===== src/rtl/load_use_scoreboard_pkg.sv =====
// Shared defaults for the register write scoreboard.
// Every module in the slice imports these so the top and the matcher agree on widths.
package load_use_scoreboard_pkg;
  localparam int NUM_REGS       = 32;
  localparam int REG_ADDR_WIDTH = 5;
  localparam int MAX_PENDING    = 4;
  localparam int CNT_WIDTH      = 3;
  localparam logic [REG_ADDR_WIDTH-1:0] ZERO_REG = '0;
endpackage


===== src/rtl/load_use_scoreboard_match.sv =====
// Hazard detector for a single register index against the busy vector.
// A writeback landing on the same index this cycle is forwarded, so it cancels the hazard.
module scoreboard_match
  import load_use_scoreboard_pkg::*;
#(
  parameter int NREGS = NUM_REGS,
  parameter int AW    = REG_ADDR_WIDTH
) (
  input  logic [NREGS-1:0] i_busy,
  input  logic [AW-1:0]    i_idx,
  input  logic             i_use,
  input  logic             i_wb_valid,
  input  logic [AW-1:0]    i_wb_rd,
  output logic             o_hazard
);
  logic w_busy;
  logic w_wb_hit;

  assign w_busy   = i_busy[i_idx];
  assign w_wb_hit = i_wb_valid && (i_wb_rd == i_idx) && w_busy;
  assign o_hazard = i_use && w_busy && !w_wb_hit;
endmodule


===== src/rtl/load_use_scoreboard.sv =====
// Tracks outstanding register writes (including variable-latency loads) and stalls
// decode on RAW/WAW hazards or when the outstanding-write budget is used up.
module load_use_scoreboard
  import load_use_scoreboard_pkg::*;
#(
  parameter int NUM_REGS_P       = NUM_REGS,
  parameter int REG_ADDR_WIDTH_P = REG_ADDR_WIDTH,
  parameter int MAX_PENDING_P    = MAX_PENDING,
  parameter int CNT_WIDTH_P      = CNT_WIDTH
) (
  input  logic                        clk,
  input  logic                        reset,
  input  logic                        issue_valid,
  input  logic [REG_ADDR_WIDTH_P-1:0] issue_rs1,
  input  logic [REG_ADDR_WIDTH_P-1:0] issue_rs2,
  input  logic                        issue_uses_rs1,
  input  logic                        issue_uses_rs2,
  input  logic [REG_ADDR_WIDTH_P-1:0] issue_rd,
  input  logic                        issue_writes_rd,
  input  logic                        wb_valid,
  input  logic [REG_ADDR_WIDTH_P-1:0] wb_rd,
  input  logic                        flush,
  output logic                        stall,
  output logic [CNT_WIDTH_P-1:0]      pending_count,
  output logic                        full,
  output logic                        wb_error
);
  // Handshake: issue_valid is decode's request; the instruction issues on a rising
  // edge where issue_valid && !stall && !flush, otherwise decode holds it unchanged.
  logic [NUM_REGS_P-1:0]  r_busy;
  logic [CNT_WIDTH_P-1:0] r_pending_count;
  logic                   r_full;
  logic                   r_wb_error;

  logic                   w_raw1, w_raw2, w_waw;
  logic                   w_tracked, w_wb_hit, w_room, w_accept;
  logic [NUM_REGS_P-1:0]  w_set, w_clr, w_busy_next;
  logic [CNT_WIDTH_P-1:0] w_count_next;

  assign w_tracked = issue_writes_rd && (issue_rd != ZERO_REG[REG_ADDR_WIDTH_P-1:0]);

  scoreboard_match #(.NREGS(NUM_REGS_P), .AW(REG_ADDR_WIDTH_P)) u_match_rs1 (
    .i_busy(r_busy), .i_idx(issue_rs1), .i_use(issue_uses_rs1),
    .i_wb_valid(wb_valid), .i_wb_rd(wb_rd), .o_hazard(w_raw1)
  );
  scoreboard_match #(.NREGS(NUM_REGS_P), .AW(REG_ADDR_WIDTH_P)) u_match_rs2 (
    .i_busy(r_busy), .i_idx(issue_rs2), .i_use(issue_uses_rs2),
    .i_wb_valid(wb_valid), .i_wb_rd(wb_rd), .o_hazard(w_raw2)
  );
  scoreboard_match #(.NREGS(NUM_REGS_P), .AW(REG_ADDR_WIDTH_P)) u_match_rd (
    .i_busy(r_busy), .i_idx(issue_rd), .i_use(w_tracked),
    .i_wb_valid(wb_valid), .i_wb_rd(wb_rd), .o_hazard(w_waw)
  );

  assign w_wb_hit = wb_valid && r_busy[wb_rd];
  // A retiring write this cycle frees its budget slot in time for the new issue.
  assign w_room   = (r_pending_count < CNT_WIDTH_P'(MAX_PENDING_P)) || w_wb_hit;
  assign stall    = issue_valid && !flush && (w_raw1 || w_raw2 || w_waw || (w_tracked && !w_room));
  assign w_accept = issue_valid && !stall && !flush && w_tracked;

  always_comb begin
    w_set = '0;
    w_clr = '0;
    if (w_accept) w_set[issue_rd] = 1'b1;
    if (w_wb_hit) w_clr[wb_rd]    = 1'b1;
    // Set after clear so an issue to the register retiring this cycle keeps it busy.
    w_busy_next    = (r_busy & ~w_clr) | w_set;
    w_busy_next[0] = 1'b0;
  end

  always_comb begin
    w_count_next = r_pending_count;
    if (w_accept && !w_wb_hit)      w_count_next = r_pending_count + CNT_WIDTH_P'(1);
    else if (!w_accept && w_wb_hit) w_count_next = r_pending_count - CNT_WIDTH_P'(1);
  end

  always_ff @(posedge clk or negedge reset) begin
    if (!reset) begin
      r_busy          <= '0;
      r_pending_count <= '0;
      r_full          <= 1'b0;
      r_wb_error      <= 1'b0;
    end else begin
      if (flush) begin
        r_busy          <= '0;
        r_pending_count <= '0;
        r_full          <= 1'b0;
      end else begin
        r_busy          <= w_busy_next;
        r_pending_count <= w_count_next;
        r_full          <= (w_count_next == CNT_WIDTH_P'(MAX_PENDING_P));
      end
      if (wb_valid && !w_wb_hit) r_wb_error <= 1'b1;
    end
  end

  assign pending_count = r_pending_count;
  assign full          = r_full;
  assign wb_error      = r_wb_error;
endmodule


===== config.mk =====
export PLATFORM = ihp-sg13g2
export DESIGN_NAME = load_use_scoreboard
export DESIGN_NICKNAME = d
export VERILOG_FILES = /design/src/rtl/load_use_scoreboard_pkg.sv /design/src/rtl/load_use_scoreboard_match.sv /design/src/rtl/load_use_scoreboard.sv
export SDC_FILE = /design/constraint.sdc
export NUM_CORES = 1
export LEC_CHECK = 0
export BUFFER_PORTS_ARGS = -buffer_cell sg13g2_buf_2
export CAP_MARGIN = 20
export CORE_ASPECT_RATIO = 0.6
export CORE_UTILIZATION = 65
export CTS_CLUSTER_DIAMETER = 40
export CTS_CLUSTER_SIZE = 6
export DETAILED_ROUTE_END_ITERATION = 6
export GPL_TIMING_DRIVEN = 0
export PLACE_DENSITY_LB_ADDON = 0.25
export SLEW_MARGIN = 20
export SYNTH_ARGS = -nofsm -noshare
export SYNTH_HDL_FRONTEND = slang
export SYNTH_SLANG_ARGS = --single-unit

===== constraint.sdc =====
create_clock -name clk -period 2.18 [get_ports clk]
set_input_delay 0.109 -clock clk [delete_from_list [all_inputs] [get_ports clk]]
set_output_delay 0.109 -clock clk [all_outputs]
set_load 0.05 [all_outputs]

==> impl_metrics.env, run 1 <==
export IMPL_status="finished clean"
export IMPL_finalCritPeriodShare_pct=92.93
export IMPL_synth_comb_area_leader="simple AND/OR/NAND/NOR gates"
export IMPL_post_dp_cell_area_um2=6775
export IMPL_drc=0
export IMPL_synth_seq_cells=36
export IMPL_final_nets=529
export IMPL_path_clk_slew_ps=50
export IMPL_cts_buffer_depth=2
export IMPL_critPathKind="in -> reg"
export IMPL_core_um2=9136
export IMPL_finalInstanceArea_um2=6936
export IMPL_hold_path_end="wb_error"
export IMPL_min_path_type="in -> reg"
export IMPL_placed_cells=489
export IMPL_synth_cells=436
export IMPL_critPathRequiredTime_ps=2280
export IMPL_leakage_nw=181.2
export IMPL_path_cells="buf_16 -> buf_8 -> buf_1 -> buf_8 -> buf_1 -> nand2_1 -> a21oi_1 -> a221oi_1 -> a21o_1 -> a221oi_1 -> nand2_1 -> buf_4 -> buf_2 -> buf_8 -> buf_1 -> o21ai_1"
export IMPL_synth_xor_area_share_pct=3.885
export IMPL_tightest_slew_ps=430.5
export IMPL_vdd_drop_max_v=0.003046
export IMPL_globalRouteTotalUtil_pct=12.31
export IMPL_clock_fmax_mhz=493.6
export IMPL_rsz0062_at_grt="no"
export IMPL_antenna_found_initial=0
export IMPL_critical_path_arrival_ps=2120
export IMPL_crit_path_end_kind="flip-flop"
export IMPL_place_hpwl_mm=12.47
export IMPL_numCtsBuffers=9
export IMPL_layoutNonFillerInstCount=503
export IMPL_grt_max_degree=9
export IMPL_die_x_um=162.6
export IMPL_syn2layout_area_growth_pct=9.197
export IMPL_fin_util_pct=75.93
export IMPL_crit_path_max_fanout=8
export IMPL_gr_total_overflow=0
export IMPL_ys_warn_count=1
export IMPL_worst_r2r_cell_count=11
export IMPL_drv_fanout=0
export IMPL_synthMuxAreaShare_pct=16.65
export IMPL_setup_ws_ps=154.2
export IMPL_cts_sinks=36
export IMPL_avgViaCountPerCell=7.421
export IMPL_row_count=19
export IMPL_start_kind="primary input"
export IMPL_portBuffers=21
export IMPL_worstHoldPathCells=3
export IMPL_diodes=0
export IMPL_die_area_um2=18140
export IMPL_grt_pass1_vias=3627
export IMPL_hp_start="wb_valid"
export IMPL_reg2reg_to="r_busy[19]"
export IMPL_period_minus_slack_ps=2026
export IMPL_cts_hold_buffers_added=0
export IMPL_synth_cell_types=34
export IMPL_pin_count=34
export IMPL_antenna_left=0
export IMPL_cts_tree="done"
export IMPL_r2r_slack_ps=290
export IMPL_fillerInstances=404
export IMPL_clkLatencyLatePin_ps=230
export IMPL_synth_compound_gate_area_share_pct=16.22
export IMPL_tap_cells=0
export IMPL_place_congestion=0.5407
export IMPL_syn_avg_cell_area_um2=14.57
export IMPL_h_tree_depth=3
export IMPL_multi_input_area_um2=3979
export IMPL_root_buffer="buf_4"
export IMPL_routedWlPerCell_um=32.33
export IMPL_yosys_area_share_simple_pct=25.88
export IMPL_die_height_um=111.6
export IMPL_syn_area_um2=6352
export IMPL_dr_pass1_iters=4
export IMPL_drv_slew=0
export IMPL_layout_drive_gt1_share_pct=11.33
export IMPL_drtIter0Drc=470
export IMPL_seq_area_um2=1764
export IMPL_synth_fp_nets=464
export IMPL_synth_seq_area_share_pct=27.76
export IMPL_slew_headroom_pct=82.83
export IMPL_start_util_pct=69.53
export IMPL_critPathTopFamily="buffers and inverters"
export IMPL_vias=3733
export IMPL_setup_violations=0
export IMPL_p_per_area_nw_per_um2=219.4
export IMPL_cap_violations=0
export IMPL_fin_skew_ps=6.019
export IMPL_place_ws_ps=-150.3
export IMPL_routed_wl_mm=16.26
export IMPL_grt_pass1_wl_mm=24.89
export IMPL_hold_viol_final=0
export IMPL_synthFlopType="dfrbpq_1"
export IMPL_crit_buf_inv=9
export IMPL_r2r_start="r_busy[15]"
export IMPL_cp_slowest_stage_delay_ps=220
export IMPL_crit_slowest_cell="buf_1"
registers in the layout (all words and copies together) (netlist names):
name and flops:
wb_error 1, full 1, pending_count 3, r_busy 31
power breakdown:
part | internal (mW) | switching (mW)
logic | 0.128 | 0.157
registers | 0.898 | 0.00622
clock network | 0.157 | 0.177
final cells by class:
class / count / share of cell area [%]
inverters: 8 / 0.6278
multi-input cells: 350 / 57.36
repair buffers: 54 / 6.225
flip-flops and latches: 36 / 25.43
clock inverters: 4 / 0.3139
clock buffers: 9 / 1.883
plain buffers: 42 / 8.161
routing by layer:
layer	GRT usage [%]	routed length, um	vias to the layer above
Metal5	0.1380	224	-
Metal1	-	-	1717
Metal4	0.4348	1206	28
Metal3	20.82	7879	249
Metal2	28.77	6950	1739
worst reg2reg max path: cells and delay by family, from the launching register on:
kind	cells	stage delay, ps
AOI/OAI and AO/OA	2	350
muxes	1	230
buffers and inverters	4	510
DFF	1	260
and+or+nand+nor	4	410
placed cells by master (no fill, tap or decap):
cell type | synthesis | routed
nand3_1 | 19 | 19
a22oi_1 | 3 | 3
buf_16 | 2 | 2
or3_1 | 1 | 1
buf_2 | 9 | 31
a21oi_2 | 1 | 1
and3_1 | 4 | 4
nor2_1 | 15 | 15
buf_8 | 9 | 9
and4_1 | 1 | 1
buf_1 | 19 | 51
a21o_1 | 5 | 5
nand2b_1 | 13 | 13
or4_1 | 1 | 1
nand2_1 | 47 | 47
mux2_1 | 31 | 31
a221oi_1 | 9 | 9
nand3b_1 | 6 | 6
xnor2_1 | 9 | 9
nor2b_2 | 1 | 1
nor3_2 | 1 | 1
nor2b_1 | 49 | 49
dfrbpq_1 | 36 | 36
and2_1 | 2 | 2
nor3_1 | 8 | 8
xor2_1 | 8 | 8
nand4_1 | 10 | 10
or2_1 | 2 | 2
inv_1 | 8 | 12
a21oi_1 | 17 | 17
o21ai_1 | 70 | 70
nor4_1 | 4 | 4
buf_4 | 3 | 12
mux4_1 | 13 | 13
cells in the mapped netlist (3+ instances only):
| cell | count | area share (%) |
|---|---|---|
| nand2b_1 | 13 | 1.9 |
| mux2_1 | 31 | 8.9 |
| nand2_1 | 47 | 5.4 |
| nor4_1 | 4 | 0.69 |
| xor2_1 | 8 | 1.8 |
| o21ai_1 | 70 | 10 |
| mux4_1 | 13 | 7.8 |
| buf_2 | 9 | 1.3 |
| nor2_1 | 15 | 1.7 |
| buf_1 | 19 | 2.2 |
| buf_4 | 3 | 0.69 |
| buf_8 | 9 | 3.3 |
| dfrbpq_1 | 36 | 28 |
| nand4_1 | 10 | 1.7 |
| a21oi_1 | 17 | 2.4 |
| inv_1 | 8 | 0.69 |
| nand3_1 | 19 | 2.7 |
| nand3b_1 | 6 | 1.2 |
| a21o_1 | 5 | 1.0 |
| xnor2_1 | 9 | 2.1 |
| a221oi_1 | 9 | 2.1 |
| nor3_1 | 8 | 1.1 |
| and3_1 | 4 | 0.80 |
| a22oi_1 | 3 | 0.51 |
| nor2b_1 | 49 | 7.0 |
through the flow:
step / power (mW) / setup TNS (ps) / hold WS [ps]
5_1_grt: 1.565 / 0 / 101.4
4_1_cts: 1.513 / 0 / 103.7
3_3_place_gp: 1.171 / 0 / 273.8
2_1_floorplan: 1.108 / 0 / 206.0
3_5_place_dp: 1.190 / -2791 / 278.2
6_report: 1.522 / 0 / 116.7
worst max path at each step:
stage                start    endpoint  slack, ps  cells past startpoint
2_1_floorplan     wb_rd[0]       stall        720                      9
3_3_place_gp   issue_rd[1]   r_busy[7]        490                     11
3_5_place_dp   issue_rd[1]  r_busy[19]       -150                     14
4_1_cts        issue_rd[1]  r_busy[19]         80                     14
5_1_grt           wb_rd[2]  r_busy[19]         80                     14
6_report          wb_rd[0]  r_busy[19]        150                     16
cells by family after synthesis:
family	count (synthesis)
XOR/XNOR	17
multiplexers	44
buffers and inverters	50
AO/OA/AOI/OAI	105
flip-flops	36
AND/OR/NAND/NOR	184
repair_timing:
item                       CTS  global route
setup endpoints to repair    0            24
setup buffers                0             1
resized for setup            0             1
(Power assumes the default switching activity.)
==> run 2, diff against run 1 <==
--- a/config.mk
+++ b/config.mk
@@ -7,8 +7,10 @@
 export LEC_CHECK = 0
 export BUFFER_PORTS_ARGS = -buffer_cell sg13g2_buf_2
 export CAP_MARGIN = 20
+export CELL_PAD_IN_SITES_DETAIL_PLACEMENT = 0
+export CELL_PAD_IN_SITES_GLOBAL_PLACEMENT = 1
 export CORE_ASPECT_RATIO = 0.6
-export CORE_UTILIZATION = 65
+export CORE_UTILIZATION = 52
 export CTS_CLUSTER_DIAMETER = 40
 export CTS_CLUSTER_SIZE = 6
 export DETAILED_ROUTE_END_ITERATION = 6
==> impl_metrics.env, run 2 (synthesis gave the netlist of run 1 again) <==
export IMPL_start_kind="primary input"
export IMPL_setup_violations=0
export IMPL_endpoint="r_busy[4]"
export IMPL_reg2reg_to="r_busy[4]"
export IMPL_finalPower_mw=1.708
export IMPL_tightest_slew_ps=400.5
export IMPL_tap_cells=0
export IMPL_place_congestion=0.5183
export IMPL_clkLatencyLatePin_ps=170
export IMPL_worst_r2r_cell_count=11
export IMPL_layout_drive_gt1_share_pct=11.71
export IMPL_largest_reg_flops=31
export IMPL_grt_pass1_wl_mm=25.06
export IMPL_drtIter0Drc=266
export IMPL_finalCritPeriodShare_pct=95.58
export IMPL_slew_headroom_pct=84.03
export IMPL_vdd_drop_max_v=0.002958
export IMPL_top_register="r_busy"
export IMPL_layout_common_cells="o21ai_1 (70), buf_1 (50), nor2b_1 (49)"
export IMPL_cts_buffer_depth=2
export IMPL_drv_fanout=0
export IMPL_drc=0
export IMPL_globalRouteTotalUtil_pct=10.67
export IMPL_final_nets=530
export IMPL_antenna_found_initial=0
export IMPL_leakage_nw=329.4
export IMPL_start_util_pct=53.76
export IMPL_routedWlPerCell_um=32.75
export IMPL_critPathKind="in -> reg"
export IMPL_h_tree_depth=3
export IMPL_fin_skew_ps=5.426
export IMPL_pin_count=34
export IMPL_cts_sinks=36
export IMPL_cap_violations=0
export IMPL_period_minus_slack_ps=2084
export IMPL_min_path_type="in -> reg"
export IMPL_dr_pass1_iters=5
export IMPL_post_dp_cell_area_um2=6775
export IMPL_crit_path_end_kind="flip-flop"
export IMPL_place_hpwl_mm=12.87
export IMPL_core_um2=11820
export IMPL_portBuffers=21
export IMPL_root_buffer="buf_8"
export IMPL_die_x_um=177.7
export IMPL_cts_hold_buffers_added=0
export IMPL_grt_max_degree=9
export IMPL_routed_wl_mm=16.51
export IMPL_mostFrequentLayoutCell="o21ai_1"
export IMPL_fin_tns_setup_ps=0
export IMPL_syn2layout_area_growth_pct=10.65
export IMPL_path_clk_slew_ps=30
export IMPL_cts_tree="done"
export IMPL_die_height_um=120.6
export IMPL_die_area_um2=21430
export IMPL_status="finished clean"
export IMPL_finalInstanceArea_um2=7029
export IMPL_vias=3535
export IMPL_hold_viol_final=0
export IMPL_row_count=22
export IMPL_r2r_slack_ps=300
export IMPL_antenna_left=0
export IMPL_diodes=0
export IMPL_critPathRequiredTime_ps=2210
export IMPL_p_per_area_nw_per_um2=243.0
export IMPL_grt_pass1_vias=3599
export IMPL_avgViaCountPerCell=7.014
export IMPL_drv_slew=0
export IMPL_crit_start="wb_rd[0]"
export IMPL_critical_path_arrival_ps=2120
export IMPL_layoutNonFillerInstCount=504
export IMPL_clock_fmax_mhz=479.9
export IMPL_crit_path_max_fanout=8
export IMPL_r2r_start="r_busy[13]"
export IMPL_numCtsBuffers=9
export IMPL_fin_util_pct=59.49
export IMPL_placed_cells=489
export IMPL_gr_total_overflow=0
==> run 2: how the worst min path moves through the flow <==
stage,depth (start not counted),endpoint,from
floorplan,0,full,reset
global placement,1,wb_error,wb_error
detailed placement,1,wb_error,wb_error
CTS,3,wb_error,wb_valid
global route,3,wb_error,wb_valid
finish,3,wb_error,wb_valid
==> run 2: final cells by class <==
cell class                 count  area, um2
buffer                        42      566.1
multi-input combinational    350       3979
clock inverter                 4      21.77
fill                         687       4786
inverter                       8      43.55
sequential                    36       1764
clock buffer                   9      212.3
timing repair buffer          55      442.7
==> run 2: through the flow <==
step,hold WS (ps),setup slack (ps)
2_1_floorplan,206.0,720.1
3_3_place_gp,273.7,474.8
3_5_place_dp,280.0,-167.8
4_1_cts,170.2,0.5029
5_1_grt,182.0,-24.40
6_report,175.0,96.37
==> run 2: critical path, cell delays in order <==
cell,delay (ps)
buf_16,50
buf_8,60
buf_1,210
buf_8,140
buf_1,190
nand2_1,90
a21oi_1,80
a221oi_1,60
a21o_1,170
a221oi_1,210
nand2_1,100
buf_4,90
buf_2,150
buf_8,110
buf_1,140
o21ai_1,130
==> run 2: repair_timing <==
| item | in CTS | in global routing |
|---|---|---|
| setup endpoints to repair | 0 | 24 |
| setup buffers | 0 | 2 |
| resized for setup | 0 | 2 |
==> run 2: power by group <==
| part | internal [mW] | total, mW | switching (mW) |
|---|---|---|---|
| registers | 0.901 | 0.906 | 0.00532 |
| clock network | 0.309 | 0.517 | 0.208 |
| logic | 0.129 | 0.285 | 0.156 |
| total | 1.34 | 1.71 | 0.370 |
==> run 2: metal layers <==
metal	GRT usage, %	routed length, um	up-vias
Metal1	-	-	1717
Metal2	23.61	7195	1666
Metal3	19.44	8526	148
Metal4	0	776	4
Metal5	0	7	-
==> run 3, diff against run 2 <==
--- a/config.mk
+++ b/config.mk
@@ -15,6 +15,7 @@
 export CTS_CLUSTER_SIZE = 6
 export DETAILED_ROUTE_END_ITERATION = 6
 export GPL_TIMING_DRIVEN = 0
+export MAX_ROUTING_LAYER = Metal4
 export PLACE_DENSITY_LB_ADDON = 0.25
 export SLEW_MARGIN = 20
 export SYNTH_ARGS = -nofsm -noshare
==> constraint.sdc (replaced) <==
create_clock -name clk -period 2.18 [get_ports clk]
set_input_delay 0.327 -clock clk [delete_from_list [all_inputs] [get_ports clk]]
set_output_delay 0.327 -clock clk [all_outputs]
set_load 0.05 [all_outputs]
==> impl_metrics.env, run 3 (synthesis gave the netlist of run 1 again) <==
export IMPL_dr_pass1_iters=7
export IMPL_fin_skew_ps=6.652
export IMPL_finalInstanceArea_um2=7109
export IMPL_p_sw_share_pct=21.78
export IMPL_die_x_um=177.7
export IMPL_period_minus_slack_ps=2097
export IMPL_clock_power_share_pct=30.3
export IMPL_combPwrFrac_pct=16.9
export IMPL_avgViaCountPerCell=6.961
export IMPL_row_count=22
export IMPL_h_tree_depth=3
export IMPL_routedWlPerCell_um=32.67
export IMPL_fillerInstances=685
export IMPL_vdd_drop_max_v=0.003231
export IMPL_layout_drive_gt1_share_pct=13.73
export IMPL_place_hpwl_mm=12.87
export IMPL_final_nets=536
export IMPL_reg2reg_to="r_busy[4]"
export IMPL_portBuffers=21
export IMPL_clock_fmax_mhz=476.8
export IMPL_endpoint="r_busy[4]"
export IMPL_layout_common_cells="o21ai_1 (70), nor2b_1 (49), nand2_1 (47)"
export IMPL_place_congestion=0.6423
export IMPL_drv_slew=0
export IMPL_critPathRequiredTime_ps=2210
export IMPL_switchingPower_mw=0.3740
export IMPL_path_clk_slew_ps=30
export IMPL_intPower_mw=1.343
export IMPL_slew_headroom_pct=84.97
export IMPL_pin_count=34
export IMPL_cap_violations=0
export IMPL_largest_reg_flops=31
export IMPL_numCtsBuffers=9
export IMPL_worst_r2r_cell_count=11
export IMPL_tap_cells=0
export IMPL_critical_path_arrival_ps=2130
export IMPL_grt_pass1_wl_mm=25.13
export IMPL_globalRouteTotalUtil_pct=14.88
export IMPL_crit_start="issue_rd[1]"
export IMPL_r2r_slack_ps=330
export IMPL_grt_pass1_vias=3623
export IMPL_cts_tree="done"
export IMPL_tightest_slew_ps=376.9
export IMPL_setup_violations=0
export IMPL_drc=0
export IMPL_syn2layout_area_growth_pct=11.91
export IMPL_post_dp_cell_area_um2=6775
export IMPL_mostFrequentLayoutCell="o21ai_1"
export IMPL_routed_wl_mm=16.66
export IMPL_crit_path_end_kind="flip-flop"
export IMPL_critPathKind="in -> reg"
export IMPL_core_um2=11820
export IMPL_start_util_pct=53.76
export IMPL_pwr_share_seq_pct=52.8
export IMPL_fin_util_pct=60.17
export IMPL_cts_sinks=36
export IMPL_min_path_type="reg -> reg"
export IMPL_die_height_um=120.6
export IMPL_die_area_um2=21430
export IMPL_gr_total_overflow=0
export IMPL_r2r_start="r_busy[25]"
export IMPL_hold_viol_final=0
export IMPL_crit_path_max_fanout=8
export IMPL_antenna_found_initial=0
export IMPL_finalCritPeriodShare_pct=96.21
export IMPL_leakage_nw=324.6
export IMPL_root_buffer="buf_8"
export IMPL_clkLatencyLatePin_ps=180
export IMPL_start_kind="primary input"
export IMPL_p_per_area_nw_per_um2=241.6
export IMPL_vias=3550
export IMPL_drtIter0Drc=217
export IMPL_cts_hold_buffers_added=0
export IMPL_status="finished clean"
export IMPL_drv_fanout=0
export IMPL_fin_tns_setup_ps=0
export IMPL_diodes=0
export IMPL_antenna_left=0
export IMPL_grt_max_degree=9
export IMPL_cts_buffer_depth=2
export IMPL_top_register="r_busy"
==> run 3: changes by cell type in the layout (fill, tap and decap cells not counted), sizes merged <==
cell / delta
buf: +6
==> run 3: final cells by class <==
class / instances / area [um2] / share of cell area (%)
repair buffers: 61 / 522.5 / 7.351
clock inverters: 4 / 21.77 / 0.3063
plain buffers: 42 / 566.1 / 7.963
multi-input cells: 350 / 3979 / 55.97
clock buffers: 9 / 212.3 / 2.986
flip-flops and latches: 36 / 1764 / 24.81
inverters: 8 / 43.55 / 0.6126
==> run 3: layer usage <==
layer / track usage [%] / wire, um / vias up / part of all wire (%)
Metal5: - / 0 / - / 0
Metal4: 0.02182 / 760 / 0 / 4.6
Metal3: 19.46 / 8600 / 148 / 52
Metal2: 23.64 / 7300 / 1671 / 44
Metal1: - / - / 1731 / -
==> run 3: critical path, cell delays in order <==
cell	delay, ps
buf_2	90
buf_4	110
buf_2	130
mux2_1	180
a21oi_1	90
nand4_1	150
a21o_1	150
a221oi_1	210
nand2_1	100
buf_4	90
buf_2	150
buf_8	110
buf_2	110
o21ai_1	120
==> run 3: power groups by stage <==
| stage | Sequential [mW] | Clock, mW | Combinational, mW |
|---|---|---|---|
| after detailed placement | 0.914 | 0 | 0.278 |
| after global placement | 0.914 | 0 | 0.262 |
| final | 0.906 | 0.520 | 0.291 |
| after global routing | 0.907 | 0.546 | 0.310 |
| after floorplan | 0.925 | 0 | 0.184 |
| after CTS | 0.906 | 0.519 | 0.281 |
==> run 3: how the worst min path moves through the flow <==
stage | to | cells past startpoint | startpoint | slack [ps]
after floorplan | r_busy[2] | 3 | r_busy[2] | 360
after global placement | wb_error | 1 | wb_error | 270
after detailed placement | wb_error | 1 | wb_error | 280
after CTS | wb_error | 1 | wb_error | 290
after global routing | wb_error | 1 | wb_error | 310
final | wb_error | 1 | wb_error | 290
==> run 3: through the flow <==
step	setup slack [ps]	hold slack (ps)	std cells	power, mW
3_5_place_dp	-385.8	280.0	489	1.192
3_3_place_gp	207.9	273.7	457	1.177
5_1_grt	-18.56	311.5	510	1.763
6_report	82.66	286.5	510	1.717
4_1_cts	24.21	290.8	504	1.706
2_1_floorplan	284.1	359.9	436	1.108
==> run 3: what timing repair did <==
action | CTS | global route
gates resized for setup | 8 | 9
endpoints found under the setup margin | 31 | 25
pin swaps | 1 | 3
setup buffers | 2 | 6
